`config.mk`:
```
export PLATFORM = asap7
export DESIGN_NAME = atm_ctrl_param_flat
export DESIGN_NICKNAME = d
export VERILOG_FILES = /design/src/rtl/atm_ctrl_param_if.sv /design/src/rtl/atm_ctrl_param.sv /design/src/flat_wrapper.sv
export SDC_FILE = /design/constraint.sdc
export NUM_CORES = 1
export LEC_CHECK = 0
export BUFFER_PORTS_ARGS = -buffer_cell BUFx2_ASAP7_75t_R
export CAP_MARGIN = 20
export CELL_PAD_IN_SITES_DETAIL_PLACEMENT = 1
export CELL_PAD_IN_SITES_GLOBAL_PLACEMENT = 1
export CORE_AREA = 1 1 27.4 27.6
export CORNER = TC
export CTS_CLUSTER_DIAMETER = 10
export DETAILED_ROUTE_END_ITERATION = 10
export DIE_AREA = 0 0 28.4 28.6
export HOLD_SLACK_MARGIN = 3.0
export PLACE_DENSITY = 0.75
export SLEW_MARGIN = 20
export SYNTH_ARGS = -nofsm -noshare
export SYNTH_HDL_FRONTEND = slang
export SYNTH_SLANG_ARGS = --single-unit
```
`constraint.sdc`:
```
# times in ps, capacitances in fF
create_clock -name clk -period 550 [get_ports clk]
set_clock_uncertainty 15 [all_clocks]
set_input_delay 82.5 -clock clk [delete_from_list [all_inputs] [get_ports clk]]
set_output_delay 82.5 -clock clk [all_outputs]
set_load 0.5 [all_outputs]
```
`src/rtl/atm_ctrl_param_if.sv`:
```
// Front-end bundle between the card/keypad side and the ATM session controller.
interface atm_ctrl_param_if #(
    parameter int PIN_DIGITS = 4,
    parameter int DIG_W      = 4,
    parameter int BAL_W      = 64,
    parameter int AMT_W      = 32
) ();
    logic                        card_in;
    logic [PIN_DIGITS*DIG_W-1:0] card_pin;
    logic [BAL_W-1:0]            balance_in;
    logic [DIG_W-1:0]            digit;
    logic                        digit_stb;
    logic [AMT_W-1:0]            amount;
    logic                        amount_stb;
    logic                        trans_type;
    logic [BAL_W-1:0]            balance_out;
    logic                        balance_updated;
    logic                        dispense;
    logic                        insufficient_funds;
    logic                        limit_exceeded;
    logic                        deposit_overflow;
    logic                        pin_wrong;
    logic                        warning;
    logic                        lock_alarm;
    logic                        timeout;

    modport master (
        output card_in, card_pin, balance_in, digit, digit_stb, amount, amount_stb, trans_type,
        input  balance_out, balance_updated, dispense, insufficient_funds, limit_exceeded,
               deposit_overflow, pin_wrong, warning, lock_alarm, timeout
    );

    modport slave (
        input  card_in, card_pin, balance_in, digit, digit_stb, amount, amount_stb, trans_type,
        output balance_out, balance_updated, dispense, insufficient_funds, limit_exceeded,
               deposit_overflow, pin_wrong, warning, lock_alarm, timeout
    );
endinterface

```
`src/rtl/atm_ctrl_param.sv`:
```
// ATM session controller: PIN capture/verify with lockout, deposit/withdrawal with
// per-session withdrawal cap, inactivity timeout and registered status outputs.
//
// state   | meaning
// IDLE    | no session; waits for card (after a timeout, for a fresh insertion)
// PIN     | collecting PIN digits
// CHECK   | one-cycle PIN compare
// TRANS   | accepting deposit/withdrawal requests
// LOCK    | too many wrong PINs; only rst leaves
module atm_ctrl_param #(
    parameter int PIN_DIGITS = 4,
    parameter int DIG_W      = 4,
    parameter int BAL_W      = 64,
    parameter int AMT_W      = 32,
    parameter int MAX_TRIES  = 3,
    parameter int WD_LIMIT   = 2000,
    parameter int TIMEOUT    = 1000
) (
    input logic            clk,
    input logic            rst,
    atm_ctrl_param_if.slave bus
);
    localparam int PIN_W  = PIN_DIGITS * DIG_W;
    localparam int CNT_W  = $clog2(PIN_DIGITS + 1);
    localparam int TRY_W  = $clog2(MAX_TRIES + 1);
    localparam int IDLE_W = $clog2(TIMEOUT + 1);
    localparam int LIM_W  = $clog2(WD_LIMIT + 1);
    // Sum register must hold any in-limit total and never wrap when an amount is added.
    localparam int WD_W   = (AMT_W + 1 > LIM_W) ? AMT_W + 1 : LIM_W;

    typedef enum logic [2:0] {S_IDLE, S_PIN, S_CHECK, S_TRANS, S_LOCK} state_t;

    state_t            state_q, state_d;
    logic [PIN_W-1:0]  pin_q, pin_d;
    logic [CNT_W-1:0]  cnt_q, cnt_d;
    logic [TRY_W-1:0]  tries_q, tries_d;
    logic [WD_W-1:0]   wd_q, wd_d;
    logic [IDLE_W-1:0] idle_q, idle_d;
    logic [BAL_W-1:0]  bal_q, bal_d;
    logic              rearm_q, rearm_d;
    logic              upd_q, upd_d, disp_q, disp_d, insuf_q, insuf_d, lim_q, lim_d;
    logic              ovf_q, ovf_d, pinw_q, pinw_d, warn_q, warn_d, lock_q, lock_d;
    logic              tmo_q, tmo_d;

    logic              end_sess;
    logic              any_stb;
    logic              idle_tc;
    logic [TRY_W-1:0]  tries_inc;
    logic [BAL_W:0]    dep_sum;
    logic [BAL_W-1:0]  amt_ext;
    logic [WD_W:0]     wd_sum;
    logic              wd_over;

    assign any_stb   = bus.digit_stb | bus.amount_stb;
    assign idle_tc   = (idle_q == IDLE_W'(TIMEOUT - 1));
    assign tries_inc = tries_q + 1'b1;
    assign amt_ext   = BAL_W'(bus.amount);
    assign dep_sum   = {1'b0, bal_q} + (BAL_W+1)'(bus.amount);
    assign wd_sum    = (WD_W+1)'(wd_q) + (WD_W+1)'(bus.amount);
    assign wd_over   = wd_sum > (WD_W+1)'(WD_LIMIT);

    always_comb begin
        state_d  = state_q;
        pin_d    = pin_q;
        cnt_d    = cnt_q;
        tries_d  = tries_q;
        wd_d     = wd_q;
        bal_d    = bal_q;
        rearm_d  = rearm_q;
        idle_d   = '0;
        end_sess = 1'b0;
        upd_d    = 1'b0;
        disp_d   = 1'b0;
        insuf_d  = 1'b0;
        lim_d    = 1'b0;
        ovf_d    = 1'b0;
        pinw_d   = 1'b0;
        warn_d   = 1'b0;
        tmo_d    = 1'b0;

        if (!bus.card_in) rearm_d = 1'b0;

        case (state_q)
            S_IDLE: begin
                if (bus.card_in && !rearm_q) begin
                    bal_d   = bus.balance_in;
                    pin_d   = '0;
                    cnt_d   = '0;
                    wd_d    = '0;
                    state_d = S_PIN;
                end
            end
            S_PIN: begin
                if (!bus.card_in) begin
                    end_sess = 1'b1;
                end else if (bus.digit_stb) begin
                    pin_d = PIN_W'({pin_q, bus.digit});
                    cnt_d = cnt_q + 1'b1;
                    if (cnt_q == CNT_W'(PIN_DIGITS - 1)) state_d = S_CHECK;
                end else if (idle_tc && !bus.amount_stb) begin
                    end_sess = 1'b1;
                    tmo_d    = 1'b1;
                    rearm_d  = 1'b1;
                end
            end
            S_CHECK: begin
                if (!bus.card_in) begin
                    end_sess = 1'b1;
                end else if (pin_q == bus.card_pin) begin
                    tries_d = '0;
                    state_d = S_TRANS;
                end else begin
                    pinw_d  = 1'b1;
                    tries_d = tries_inc;
                    pin_d   = '0;
                    cnt_d   = '0;
                    if (tries_inc == TRY_W'(MAX_TRIES)) begin
                        state_d = S_LOCK;
                    end else begin
                        warn_d  = (tries_inc == TRY_W'(MAX_TRIES - 1));
                        state_d = S_PIN;
                    end
                end
            end
            S_TRANS: begin
                if (!bus.card_in) begin
                    end_sess = 1'b1;
                end else if (bus.amount_stb) begin
                    if (!bus.trans_type) begin
                        if (dep_sum[BAL_W]) begin
                            ovf_d = 1'b1;
                        end else begin
                            bal_d = dep_sum[BAL_W-1:0];
                            upd_d = 1'b1;
                        end
                    end else if (amt_ext > bal_q) begin
                        insuf_d = 1'b1;
                    end else if (wd_over) begin
                        lim_d = 1'b1;
                    end else begin
                        bal_d  = bal_q - amt_ext;
                        wd_d   = wd_sum[WD_W-1:0];
                        upd_d  = 1'b1;
                        disp_d = 1'b1;
                    end
                end else if (idle_tc && !bus.digit_stb) begin
                    end_sess = 1'b1;
                    tmo_d    = 1'b1;
                    rearm_d  = 1'b1;
                end
            end
            S_LOCK: begin
            end
            default: state_d = S_IDLE;
        endcase

        // Removal and timeout share the same teardown; balance and tries survive it.
        if (end_sess) begin
            pin_d   = '0;
            cnt_d   = '0;
            wd_d    = '0;
            state_d = S_IDLE;
        end

        if ((state_q == S_PIN || state_q == S_TRANS) && !any_stb && state_d == state_q)
            idle_d = idle_q + 1'b1;

        lock_d = (state_d == S_LOCK);
    end

    always_ff @(posedge clk) begin
        if (!rst) begin
            state_q <= S_IDLE;
            pin_q   <= '0;
            cnt_q   <= '0;
            tries_q <= '0;
            wd_q    <= '0;
            idle_q  <= '0;
            bal_q   <= '0;
            rearm_q <= 1'b0;
            upd_q   <= 1'b0;
            disp_q  <= 1'b0;
            insuf_q <= 1'b0;
            lim_q   <= 1'b0;
            ovf_q   <= 1'b0;
            pinw_q  <= 1'b0;
            warn_q  <= 1'b0;
            lock_q  <= 1'b0;
            tmo_q   <= 1'b0;
        end else begin
            state_q <= state_d;
            pin_q   <= pin_d;
            cnt_q   <= cnt_d;
            tries_q <= tries_d;
            wd_q    <= wd_d;
            idle_q  <= idle_d;
            bal_q   <= bal_d;
            rearm_q <= rearm_d;
            upd_q   <= upd_d;
            disp_q  <= disp_d;
            insuf_q <= insuf_d;
            lim_q   <= lim_d;
            ovf_q   <= ovf_d;
            pinw_q  <= pinw_d;
            warn_q  <= warn_d;
            lock_q  <= lock_d;
            tmo_q   <= tmo_d;
        end
    end

    assign bus.balance_out        = bal_q;
    assign bus.balance_updated    = upd_q;
    assign bus.dispense           = disp_q;
    assign bus.insufficient_funds = insuf_q;
    assign bus.limit_exceeded     = lim_q;
    assign bus.deposit_overflow   = ovf_q;
    assign bus.pin_wrong          = pinw_q;
    assign bus.warning            = warn_q;
    assign bus.lock_alarm         = lock_q;
    assign bus.timeout            = tmo_q;
endmodule

```
`src/flat_wrapper.sv`:
```
// flat-port wrapper written by rule: the top's interface ports become plain ports
module atm_ctrl_param_flat 
#(
    parameter int PIN_DIGITS = 4,
    parameter int DIG_W      = 4,
    parameter int BAL_W      = 64,
    parameter int AMT_W      = 32,
    parameter int MAX_TRIES  = 3,
    parameter int WD_LIMIT   = 2000,
    parameter int TIMEOUT    = 1000
)
  (clk, rst, bus_card_in, bus_card_pin, bus_balance_in, bus_digit, bus_digit_stb, bus_amount, bus_amount_stb, bus_trans_type, bus_balance_out, bus_balance_updated, bus_dispense, bus_insufficient_funds, bus_limit_exceeded, bus_deposit_overflow, bus_pin_wrong, bus_warning, bus_lock_alarm, bus_timeout);
  atm_ctrl_param_if #(.PIN_DIGITS(PIN_DIGITS), .DIG_W(DIG_W), .BAL_W(BAL_W), .AMT_W(AMT_W)) bus_i ();
  input logic clk;
  input logic rst;
  input wire logic [$bits(bus_i.card_in)-1:0] bus_card_in;
  input wire logic [$bits(bus_i.card_pin)-1:0] bus_card_pin;
  input wire logic [$bits(bus_i.balance_in)-1:0] bus_balance_in;
  input wire logic [$bits(bus_i.digit)-1:0] bus_digit;
  input wire logic [$bits(bus_i.digit_stb)-1:0] bus_digit_stb;
  input wire logic [$bits(bus_i.amount)-1:0] bus_amount;
  input wire logic [$bits(bus_i.amount_stb)-1:0] bus_amount_stb;
  input wire logic [$bits(bus_i.trans_type)-1:0] bus_trans_type;
  output wire logic [$bits(bus_i.balance_out)-1:0] bus_balance_out;
  output wire logic [$bits(bus_i.balance_updated)-1:0] bus_balance_updated;
  output wire logic [$bits(bus_i.dispense)-1:0] bus_dispense;
  output wire logic [$bits(bus_i.insufficient_funds)-1:0] bus_insufficient_funds;
  output wire logic [$bits(bus_i.limit_exceeded)-1:0] bus_limit_exceeded;
  output wire logic [$bits(bus_i.deposit_overflow)-1:0] bus_deposit_overflow;
  output wire logic [$bits(bus_i.pin_wrong)-1:0] bus_pin_wrong;
  output wire logic [$bits(bus_i.warning)-1:0] bus_warning;
  output wire logic [$bits(bus_i.lock_alarm)-1:0] bus_lock_alarm;
  output wire logic [$bits(bus_i.timeout)-1:0] bus_timeout;
  assign bus_i.card_in = bus_card_in;
  assign bus_i.card_pin = bus_card_pin;
  assign bus_i.balance_in = bus_balance_in;
  assign bus_i.digit = bus_digit;
  assign bus_i.digit_stb = bus_digit_stb;
  assign bus_i.amount = bus_amount;
  assign bus_i.amount_stb = bus_amount_stb;
  assign bus_i.trans_type = bus_trans_type;
  assign bus_balance_out = bus_i.balance_out;
  assign bus_balance_updated = bus_i.balance_updated;
  assign bus_dispense = bus_i.dispense;
  assign bus_insufficient_funds = bus_i.insufficient_funds;
  assign bus_limit_exceeded = bus_i.limit_exceeded;
  assign bus_deposit_overflow = bus_i.deposit_overflow;
  assign bus_pin_wrong = bus_i.pin_wrong;
  assign bus_warning = bus_i.warning;
  assign bus_lock_alarm = bus_i.lock_alarm;
  assign bus_timeout = bus_i.timeout;
  atm_ctrl_param #(.PIN_DIGITS(PIN_DIGITS), .DIG_W(DIG_W), .BAL_W(BAL_W), .AMT_W(AMT_W), .MAX_TRIES(MAX_TRIES), .WD_LIMIT(WD_LIMIT), .TIMEOUT(TIMEOUT)) u_core (.clk(clk), .rst(rst), .bus(bus_i));
endmodule
```
==> results.py, run 1 <==
metrics = {
    "logic_synthesis": {
        "syn_avg_cell_area_um2": 0.114,
        "yosys_warnings": 1,
        "netlist_instances": 2123,
        "synth_ff_type": "DFFHQNx1",
        "syn_nets": 2248,
        "synthArstFlopShare_pct": 0,
        "netlist_area_um2": 241,
        "synth.distinct_cells": 49,
        "ys_seq_area_share_pct": 16.9,
        "yosys_register_bits": 140,
    },
    "timing": {
        "worst_pin_slew_ps": 215,
        "max-slew-margin-rel_pct": 32.9,
        "slew_viol_final": 0,
        "period_needed_ps": 575,
        "setup_viol": 96,
        "hold_viol_final": 0,
        "timing.fmax_ghz": 1.74,
        "hold_slack_ps": 16.5,
        "fin_ws_ps": -25.1,
        "tns_ps": -1601,
        "rsz0062_at_grt": "yes",
        "period_share_pct": 105,
    },
    "finish": {
        "final_common_cell": "BUFx2",
        "design_area_um2": 282,
        "layout_common_cells": "BUFx2, AND2x2, BUFx3",
        "nets": 2534,
        "layout-drive-gt1-share_pct": 48.1,
        "num_antenna_cells": 0,
        "syn_to_final_growth_pct": 16.6,
    },
    "routing": {
        "viasPerCell": 8.31,
        "drcViolationCount": 0,
        "vias": 22164,
        "drt_iter0_drc": 535,
        "first_pass_iters": 4,
        "routed_wl_um": 8020,
        "wire_per_inst_um": 3.01,
        "antenna_left": 0,
    },
    "setup_path": {
        "crit_slowest_cell": "DFFHQNx1",
        "crit_chain": "INVx2 > AND2x4 > FAx1 > INVx1 > MAJx2 > MAJx2 > AO32x1 > AO221x2 > BUFx3 > AO31x2 > AO21x1 > XNOR2x2 > AND5x2 > AND2x4 > BUFx6f > AND5x1 > AO21x2",
        "path_buf_inv": 4,
        "cp-start-kind": "register",
        "cp_top_family": "compound AO/OA/AOI/OAI gates",
        "crit_type": "register to register",
        "critical-path-max-stage-delay_ps": 58,
        "worstPathRequired_ps": 602,
        "cp_max_fo": 6,
        "cp.arrival_ps": 627,
        "end_kind": "register",
    },
    "floorplan": {
        "io_pins": 195,
        "start_util_pct": 34.6,
        "fp.dieW_um": 28.4,
        "die_h_um": 28.6,
        "num_rows": 98,
        "coreArea_um2": 697,
        "dieArea_um2": 812,
    },
    "place": {
        "dpl_cell_area_um2": 272,
        "portBuffers": 194,
        "gp_congestion": 0.615,
        "hpwl_um": 6390,
    },
    "clocking": {
        "cts_buffer_depth": 2,
        "htree_levels": 4,
        "cts_inserted_buffers": 17,
        "hold_buffers": 0,
        "clock_latency_ps": 87,
        "clkTransAtPathRegs_ps": 16,
        "cts_tree": "done",
        "cts_sinks": 140,
        "clock-root-buffer": "BUFx8",
    },
    "grt": {
        "grt_max_degree": 70,
        "grt_pass1_wl_um": 11700,
        "grt_pass1_vias": 20462,
        "grt_overflow": 0,
        "grt_usage_pct": 11.5,
    },
    "pwr": {
        "cellLeakagePower_nw": 264,
        "power-per-cell-area_mw_per_mm2": 4200,
        "ir_drop_uv": 3470,
    },
    "min_path": {
        "hold_class": "primary input to register",
    },
    "outcome": {
        "status": "complete, but fails checks",
        "violations": "negative setup slack",
    },
    "run": {
        "cap_violations": 0,
    },
}
area by class of cell:
type | instances | area, um^2
timing repair buffer | 412 | 35.6
clock inverter | 15 | 2.77
clock buffer | 17 | 5.31
multi-input combinational | 1661 | 182
inverter | 177 | 7.80
sequential | 140 | 40.8
fill | 4436 | 416
tap | 246 | 7.17
report_power, final:
group	internal [W]	total [W]	leakage, nW	switching [W]
registers	0.000318	0.000338	31.0	0.0000200
logic	0.000218	0.000437	222	0.000219
clock network	0.000225	0.000407	10.7	0.000182
metrics by stage:
stage,power [W],cells,worst slack (ps),utilization [%]
2_1_floorplan,0.000671,2123,-14.0,-
3_5_place_dp,0.000776,2628,-58.3,38.9
4_1_cts,0.00118,2664,-16.8,40.2
5_1_grt,0.00121,2668,-37.1,40.4
3_3_place_gp,0.000772,2628,-55.0,38.9
6_report,0.00118,2668,-25.1,40.4
worst register-to-register path, stage by stage (launching register included):
cell	delay (ps)
DFFHQNx1	58
INVx2	13
AND2x4	22
FAx1	28
INVx1	16
MAJx2	28
MAJx2	30
AO32x1	41
AO221x2	46
BUFx3	24
AO31x2	22
AO21x1	24
XNOR2x2	31
AND5x2	42
AND2x4	32
BUFx6f	21
AND5x1	47
AO21x2	21
metal layers:
| layer | share of wire [%] | wire [um] | GRT usage (%) | vias up |
|---|---|---|---|---|
| M7 | 0 | 0 | 0 | - |
| M6 | 0 | 0 | 0 | 0 |
| M5 | 3.1 | 248 | 2.89 | 0 |
| M4 | 9.4 | 756 | 2.48 | 180 |
| M3 | 51 | 4100 | 24.8 | 1348 |
| M2 | 36 | 2910 | 25.5 | 12445 |
| M1 | - | - | - | 8191 |
flip-flops by register name, summed over array words and instances (netlist names), 2 cells and up:
register and cells:
u_core.wd_q 33, u_core.cnt_q 3, u_core.pin_q 16, u_core.idle_q 10, u_core.bus.balance_out 64, u_core.state_q 2, u_core.tries_q 2
final timing paths:
kind / endpoint / from / depth (start not counted) / slack (ps)
min reg2reg: u_core.bus.warning / u_core.tries_q[1] / 1 / 44
min: u_core.pin_q[1] / bus_digit[1] / 3 / 16
max: u_core.wd_q[10] / u_core.wd_q[0] / 17 / -25
max reg2reg: u_core.wd_q[10] / u_core.wd_q[0] / 17 / -25
Yosys cell counts, types with 3 or more instances:
| master | number | share of area, % |
|---|---|---|
| AO21x1 | 173 | 6.3 |
| XNOR2x2 | 104 | 6.9 |
| OAI22x1 | 6 | 0.36 |
| OR5x1 | 11 | 0.53 |
| AO32x1 | 53 | 2.6 |
| FAx1 | 3 | 0.25 |
| BUFx6f | 10 | 0.60 |
| OR4x1 | 35 | 1.5 |
| OA211x2 | 82 | 4.0 |
| DFFHQNx1 | 140 | 17 |
| OA31x2 | 7 | 0.63 |
| NAND3x1 | 10 | 0.66 |
| NAND2x1 | 106 | 3.8 |
| OA21x2 | 130 | 5.5 |
| OR3x1 | 79 | 2.9 |
| NOR3x1 | 8 | 0.53 |
| AND5x1 | 18 | 0.87 |
| AOI211x1 | 32 | 2.3 |
| XNOR2x1 | 3 | 0.22 |
| OR2x2 | 82 | 3.0 |
| OA22x2 | 10 | 0.60 |
| AO31x2 | 4 | 0.39 |
| XOR2x2 | 42 | 2.8 |
| AOI22x1 | 4 | 0.24 |
| MAJx2 | 40 | 2.2 |
| AOI21x1 | 39 | 1.9 |
| AND2x2 | 182 | 6.6 |
| BUFx3 | 7 | 0.25 |
| AOI221x1 | 4 | 0.34 |
| AO211x2 | 9 | 0.87 |
| AO22x1 | 34 | 1.8 |
| AO221x1 | 22 | 1.3 |
| AO222x2 | 3 | 0.22 |
| NOR2x1 | 76 | 2.8 |
| OAI21x1 | 47 | 2.3 |
| INVx1 | 175 | 3.2 |
| AND4x1 | 46 | 1.9 |
| BUFx2 | 128 | 3.9 |
| AND3x1 | 139 | 5.0 |
| AO21x2 | 7 | 0.30 |
repair_timing:
action,CTS,global route
endpoints found under the hold margin,0,0
setup buffers,4,2
cloned,0,2
pin swaps,13,22
setup endpoints to repair,96,99
gates resized for setup,9,15
logic make-up (layout without fill, tap and decap cells):
group | Yosys count | after routing | synth area share (%)
AND/OR/NAND/NOR | 798 | 798 | 30.6
XOR/XNOR | 149 | 149 | 9.92
buffers and inverters | 322 | 621 | 7.95
AO/OA/AOI/OAI | 671 | 671 | 32.2
flip-flops | 140 | 140 | 16.9
adder cells (fa/ha/maj) | 43 | 43 | 2.43
(Power assumes the default switching activity.)
==> run 2, diff against run 1 <==
PLACE_DENSITY = 0.67   (was 0.75)
==> run 2 against run 1 <==
Against the previous run: the run still ends with negative setup slack unresolved; non-clock buffer count rose by 17; count of clock-buffer cells in the layout rose by 1; first-iteration DRC count fell by 24%; die area did not move; clock power rose by 4%.
==> results.py, run 2 (same netlist as run 1, synthesis figures left out) <==
metrics = {
    "setup_path": {
        "crit_slowest_cell": "DFFHQNx1",
        "rrSetupSlack_ps": -24,
        "crit_type": "register to register",
        "end_kind": "register",
        "cp.arrival_ps": 627,
        "cp-start-kind": "register",
        "path_buf_inv": 3,
        "crit_chain": "INVx2 > AND2x4 > FAx1 > INVx1 > MAJx2 > MAJx2 > AO32x1 > AO221x2 > AO21x1 > XNOR2x2 > AND5x1 > AND5x2 > AND2x4 > OA21x2 > BUFx6f > AO32x1",
        "cp_top_family": "compound AO/OA/AOI/OAI gates",
        "critical-path-max-stage-delay_ps": 58,
        "worstPathRequired_ps": 603,
        "cp_max_fo": 9,
    },
    "timing": {
        "worst_pin_slew_ps": 190,
        "period_share_pct": 104,
        "hold_viol_final": 0,
        "max-slew-margin-rel_pct": 40.6,
        "setup_viol": 96,
        "period_needed_ps": 574,
        "fin_ws_ps": -24.3,
        "slew_viol_final": 0,
        "tns_ps": -1495,
        "rsz0062_at_grt": "yes",
        "timing.fmax_ghz": 1.74,
    },
    "floorplan": {
        "coreArea_um2": 697,
        "dieArea_um2": 812,
        "die_h_um": 28.6,
        "fp.dieW_um": 28.4,
        "io_pins": 195,
        "start_util_pct": 34.6,
        "num_rows": 98,
    },
    "pwr": {
        "cellLeakagePower_nw": 266,
        "pwr-share-comb_pct": 36.9,
        "intPower_w": 0.000783,
        "pwr-share-clk_pct": 35.2,
        "power-per-cell-area_mw_per_mm2": 4260,
        "switching_share_pct": 35.1,
        "seqPwrFrac_pct": 27.9,
        "ir_drop_uv": 3040,
        "p_sw_w": 0.000423,
        "power_w": 0.00121,
    },
    "finish": {
        "multiInputGateArea_um2": 182,
        "syn_to_final_growth_pct": 17.3,
        "fill_cells": 4533,
        "largest_reg_flops": 64,
        "num_antenna_cells": 0,
        "layout_common_cells": "BUFx3, BUFx2, AND2x2",
        "layout.area.seq_um2": 40.8,
        "nets": 2551,
        "layout-drive-gt1-share_pct": 48.5,
        "final_common_cell": "BUFx3",
    },
    "grt": {
        "grt_pass1_wl_um": 11900,
        "grt_max_degree": 68,
        "grt_pass1_vias": 20410,
        "grt_overflow": 0,
        "grt_usage_pct": 11.7,
    },
    "routing": {
        "first_pass_iters": 4,
        "viasPerCell": 8.28,
        "wire_per_inst_um": 3.04,
        "dr_wl_m3_um": 4040,
        "antenna_left": 0,
        "drcViolationCount": 0,
        "wl_m4_um": 706,
        "vias": 22236,
        "wl_m2_um": 3170,
        "routed_wl_um": 8160,
        "drt_iter0_drc": 405,
    },
    "clocking": {
        "clock-root-buffer": "BUFx8",
        "cts_sinks": 140,
        "htree_levels": 4,
        "cts_tree": "done",
        "hold_buffers": 0,
        "clock_latency_ps": 87,
        "cts_buffer_depth": 2,
        "cts_inserted_buffers": 17,
        "clkTransAtPathRegs_ps": 15,
    },
    "place": {
        "portBuffers": 194,
        "hpwl_um": 6460,
        "gp_congestion": 0.626,
    },
    "run": {
        "cap_violations": 0,
    },
    "min_path": {
        "hold_class": "primary input to register",
    },
    "outcome": {
        "status": "complete, but fails checks",
        "violations": "negative setup slack",
    },
}
-- run 2: cell type report --
class	instances	area share, %
Clock buffer	18	2.03
Clock inverter	14	0.953
Inverter	177	2.76
Multi-Input combinational cell	1661	64.2
Sequential cell	140	14.4
Tap cell	246	2.53
Timing Repair Buffer	429	13.1
-- run 2: metrics by stage --
stage,hold slack (ps),std cells,area (um^2),setup WS [ps],utilization (%)
floorplan,41.3,2123,242,-14.0,-
global placement,44.3,2634,272,-67.7,39.0
detailed placement,47.6,2634,272,-67.4,39.0
CTS,11.4,2679,282,-18.9,40.5
global route,14.5,2685,283,-34.8,40.6
finish,17.0,2685,283,-24.3,40.6
-- run 2: final timing paths --
path | startpoint | end | cells past startpoint
worst max-delay path | u_core.wd_q[0] | u_core.bus.balance_out[63] | 16
worst min-delay path | bus_digit[0] | u_core.pin_q[0] | 3
worst max register to register | u_core.wd_q[0] | u_core.bus.balance_out[63] | 16
worst min register to register | u_core.tries_q[1] | u_core.bus.warning | 1
-- run 2: repair_timing --
item                       CTS  global route
gates resized for setup     27            10
gates cloned                 4             4
pin swaps                   14             4
setup buffers                9             5
setup endpoints to repair   98            99
-- run 2: layer usage --
metal  global-route usage, %  vias up  part of all wire, %
M3                      24.2     1301                   50
M1                         -     8228                    -
M4                      2.26      209                  8.7
M6                         0        0                    0
M5                      2.72        2                  2.9
M2                      27.4    12496                   39
M7                         0        -                    0
-- run 2: worst min-delay path: cells and delay by family --
family                 cells  cell delay [ps]
AOI/OAI and AO/OA          1               22
buffers and inverters      1               15
and+or+nand+nor            1               13
-- run 2: power by group through the flow --
stage	clock, W	combinational [W]	sequential (W)
2_1_floorplan	0	0.000333	0.000338
3_3_place_gp	0	0.000429	0.000345
3_5_place_dp	0	0.000432	0.000345
4_1_cts	0.000428	0.000439	0.000336
5_1_grt	0.000438	0.000461	0.000336
6_report	0.000425	0.000445	0.000336
==> run 3, diff against run 2 <==
ABC_AREA = 1   (was unset)
CORE_AREA = 1 1 28.4 28.6   (was 1 1 27.4 27.6)
DIE_AREA = 0 0 29.4 29.6   (was 0 0 28.4 28.6)
==> run 3 against run 2 <==
Against the previous run: non-clock buffer count increased by 8; the run still ends with negative setup slack unresolved; die area increased by 7.1%; routed wire length decreased by 3.0%; hold slack got worse by 6.7 ps; synthesized cell count increased by 13%; critical path type unchanged; critical endpoint is now u_core.wd_q[23]; via count decreased by 0.94%; count of clock-buffer cells in the layout increased by 5; critical path depth increased by 4.
==> results.py, run 3 <==
metrics = {
    "setup_path": {
        "rrSetupSlack_ps": -0.9,
        "crit_type": "register to register",
        "regToRegEndpoint": "u_core.wd_q[23]",
        "cp.arrival_ps": 602,
        "end_kind": "register",
        "rr_worst_depth": 20,
        "cp_max_fo": 16,
        "cp-start-kind": "register",
        "rr_startpoint": "u_core.wd_q[0]",
        "worstPathRequired_ps": 601,
    },
    "timing": {
        "worst_pin_slew_ps": 202,
        "period_needed_ps": 551,
        "rsz0062_at_grt": "yes",
        "slew_viol_final": 0,
        "fin_ws_ps": -0.905,
        "max-slew-margin-rel_pct": 36.8,
        "period_share_pct": 100,
        "setup_viol": 7,
        "hold_viol_final": 0,
        "hold_slack_ps": 10.3,
        "timing.fmax_ghz": 1.82,
        "tns_ps": -4.63,
    },
    "logic_synthesis": {
        "synth_ff_type": "DFFHQNx1",
        "synthAdderAreaFrac_pct": 0.489,
        "synth_comb_area_leader": "simple AND/OR/NAND/NOR gates",
        "ys_seq_area_share_pct": 15.7,
        "yosys_register_bits": 140,
        "syn_nets": 2532,
        "synthTopCellsByCount": "NOR2x1, INVx1, NAND2x1",
        "synth-simple-area-share_pct": 37.0,
        "synthTopCellsByArea": "DFFHQNx1, NOR2x1, OAI21x1",
        "synthArstFlopShare_pct": 0,
        "netlist_area_um2": 259,
        "syn_avg_cell_area_um2": 0.108,
        "synth_most_common_cell": "NOR2x1",
        "netlist.area_leader.share_pct": 15.7,
        "synth-compound-area-share_pct": 27.7,
        "netlist_instances": 2407,
        "synth-xor-area-share_pct": 8.97,
        "yosys_warnings": 1,
        "yosysTopAreaCell": "DFFHQNx1",
        "synth.distinct_cells": 41,
    },
    "pwr": {
        "cellLeakagePower_nw": 273,
        "power-per-cell-area_mw_per_mm2": 4330,
        "intPower_w": 0.000842,
        "pwr-share-comb_pct": 38.6,
        "power_w": 0.00132,
        "seqPwrFrac_pct": 26.4,
        "switching_share_pct": 36.1,
        "pwr-share-clk_pct": 35.1,
        "ir_drop_uv": 3120,
        "p_sw_w": 0.000476,
    },
    "floorplan": {
        "dieArea_um2": 870,
        "io_pins": 195,
        "start_util_pct": 34.8,
        "fp.dieW_um": 29.4,
        "die_h_um": 29.6,
        "coreArea_um2": 745,
        "num_rows": 101,
    },
    "finish": {
        "design_area_um2": 304,
        "largest_reg_flops": 64,
        "layout-drive-gt1-share_pct": 34.9,
        "num_antenna_cells": 0,
        "layout.area.seq_um2": 40.8,
        "stdcell_count": 3036,
        "layout_common_cells": "INVx1, NOR2x1, NAND2x1",
        "multiInputGateArea_um2": 193,
        "syn_to_final_growth_pct": 17.3,
        "nets": 2895,
        "fill_cells": 5106,
        "final_common_cell": "INVx1",
    },
    "grt": {
        "top_usage_layer": "M2",
        "grt_max_degree": 62,
        "m3_usage_pct": 22.7,
        "grt_pass1_vias": 20807,
        "grt_pass1_wl_um": 11700,
        "m2_usage_pct": 25.3,
        "grt_overflow": 0,
        "m4_usage_pct": 2.86,
        "grt_usage_pct": 10.9,
    },
    "clocking": {
        "cts_buffer_depth": 2,
        "clock-root-buffer": "BUFx8",
        "htree_levels": 4,
        "hold_buffers": 0,
        "cts_sinks": 140,
        "cts_inserted_buffers": 17,
        "clkTransAtPathRegs_ps": 15,
        "cts_tree": "done",
        "clock_latency_ps": 88,
    },
    "routing": {
        "first_pass_iters": 4,
        "vias": 22028,
        "routed_wl_um": 7910,
        "viasPerCell": 7.26,
        "drt_iter0_drc": 338,
        "antenna_left": 0,
        "wire_per_inst_um": 2.61,
        "drcViolationCount": 0,
    },
    "min_path": {
        "worstHoldStart": "bus_card_in",
        "worstHoldPathCells": 2,
        "hold-path-endpoint": "u_core.bus.timeout",
        "hold_class": "primary input to register",
    },
    "outcome": {
        "violations": "negative setup slack",
        "status": "complete, but fails checks",
    },
    "place": {
        "dpl_cell_area_um2": 293,
        "portBuffers": 194,
        "hpwl_um": 6640,
        "gp_congestion": 0.626,
        "dp_cells": 2996,
    },
    "run": {
        "cap_violations": 0,
    },
}
## run 3: cell count changes after synthesis, sizes merged, moves of 47 or more
| cell | before | now |
|---|---|---|
| AOI21 | 39 | 156 |
| BUF | 145 | 93 |
| INV | 177 | 351 |
| OR2 | 82 | 5 |
| OR3 | 79 | 22 |
| AND3 | 139 | 92 |
| NAND2 | 108 | 262 |
| OA211 | 82 | 26 |
| XOR2 | 42 | 99 |
| XNOR2 | 107 | 46 |
| OA21 | 130 | 40 |
| NOR2 | 76 | 384 |
| OAI21 | 47 | 227 |
## run 3: through the flow
stage	setup slack, ps	util [%]
global route	-19.1	40.8
CTS	-0.800	40.5
finish	-0.905	40.8
detailed placement	-39.0	39.3
floorplan	3.22	-
global placement	-34.4	39.3
## run 3: final cells by class
type | count | share of cell area (%)
Inverter | 351 | 5.23
Timing Repair Buffer | 437 | 12.6
Clock inverter | 9 | 0.460
Tap cell | 253 | 2.43
Multi-Input combinational cell | 1823 | 63.5
Clock buffer | 23 | 2.38
Sequential cell | 140 | 13.4
## run 3: how the worst max path moves through the flow
stage | from | endpoint | slack (ps) | cells after the start
floorplan | bus_amount[0] | u_core.bus.balance_out[48] | 3 | 23
global placement | bus_amount[0] | u_core.bus.balance_out[1] | -34 | 21
detailed placement | bus_amount[0] | u_core.bus.balance_out[1] | -39 | 21
CTS | u_core.wd_q[0] | u_core.bus.balance_out[34] | -0.8 | 21
global route | u_core.wd_q[0] | u_core.bus.balance_out[48] | -19 | 23
finish | u_core.wd_q[0] | u_core.wd_q[23] | -0.9 | 20
## run 3: power groups by stage
stage | Sequential [W] | Clock, W | Combinational [W]
3_3_place_gp | 0.000356 | 0 | 0.000493
6_report | 0.000348 | 0.000462 | 0.000508
3_5_place_dp | 0.000356 | 0 | 0.000497
4_1_cts | 0.000348 | 0.000467 | 0.000499
2_1_floorplan | 0.000351 | 0 | 0.000389
5_1_grt | 0.000348 | 0.000479 | 0.000529
## run 3: cell families after synthesis
group                      after synthesis
xor gates and xnor gates               145
and+or+nand+nor                       1014
adders and majority gates                8
AOI/OAI and AO/OA                      656
DFF                                    140
buffers and inverters                  444
## run 3: timing repair
item / CTS / global route
gates resized for setup: 1 / 29
endpoints found under the hold margin: 0 / 0
endpoints found under the setup margin: 34 / 97
setup buffers: 2 / 4
gates cloned: 0 / 2
pin swaps: 7 / 29
## run 3: per-layer routing
metal	vias to the layer above	wire (um)
M1	8507	-
M2	12321	3200
M3	1040	3920
M4	160	630
M5	0	164
M6	0	0
M7	-	0
## run 3: critical path: stages, from the launching register on
cell      delay, ps
DFFHQNx1         54
INVx1            15
NAND2x1          16
INVx1            15
FAx1             36
INVx1            31
NAND3x1          25
AOI21x1          18
NAND2x1          27
NAND2x1          15
XOR2x2           31
NAND2x1          15
NOR2x1           14
NAND2x1          14
NOR3x1           18
NAND3x1          26
OAI21x1          19
BUFx3            30
NAND2x2          26
BUFx6f           33
AND3x1           28
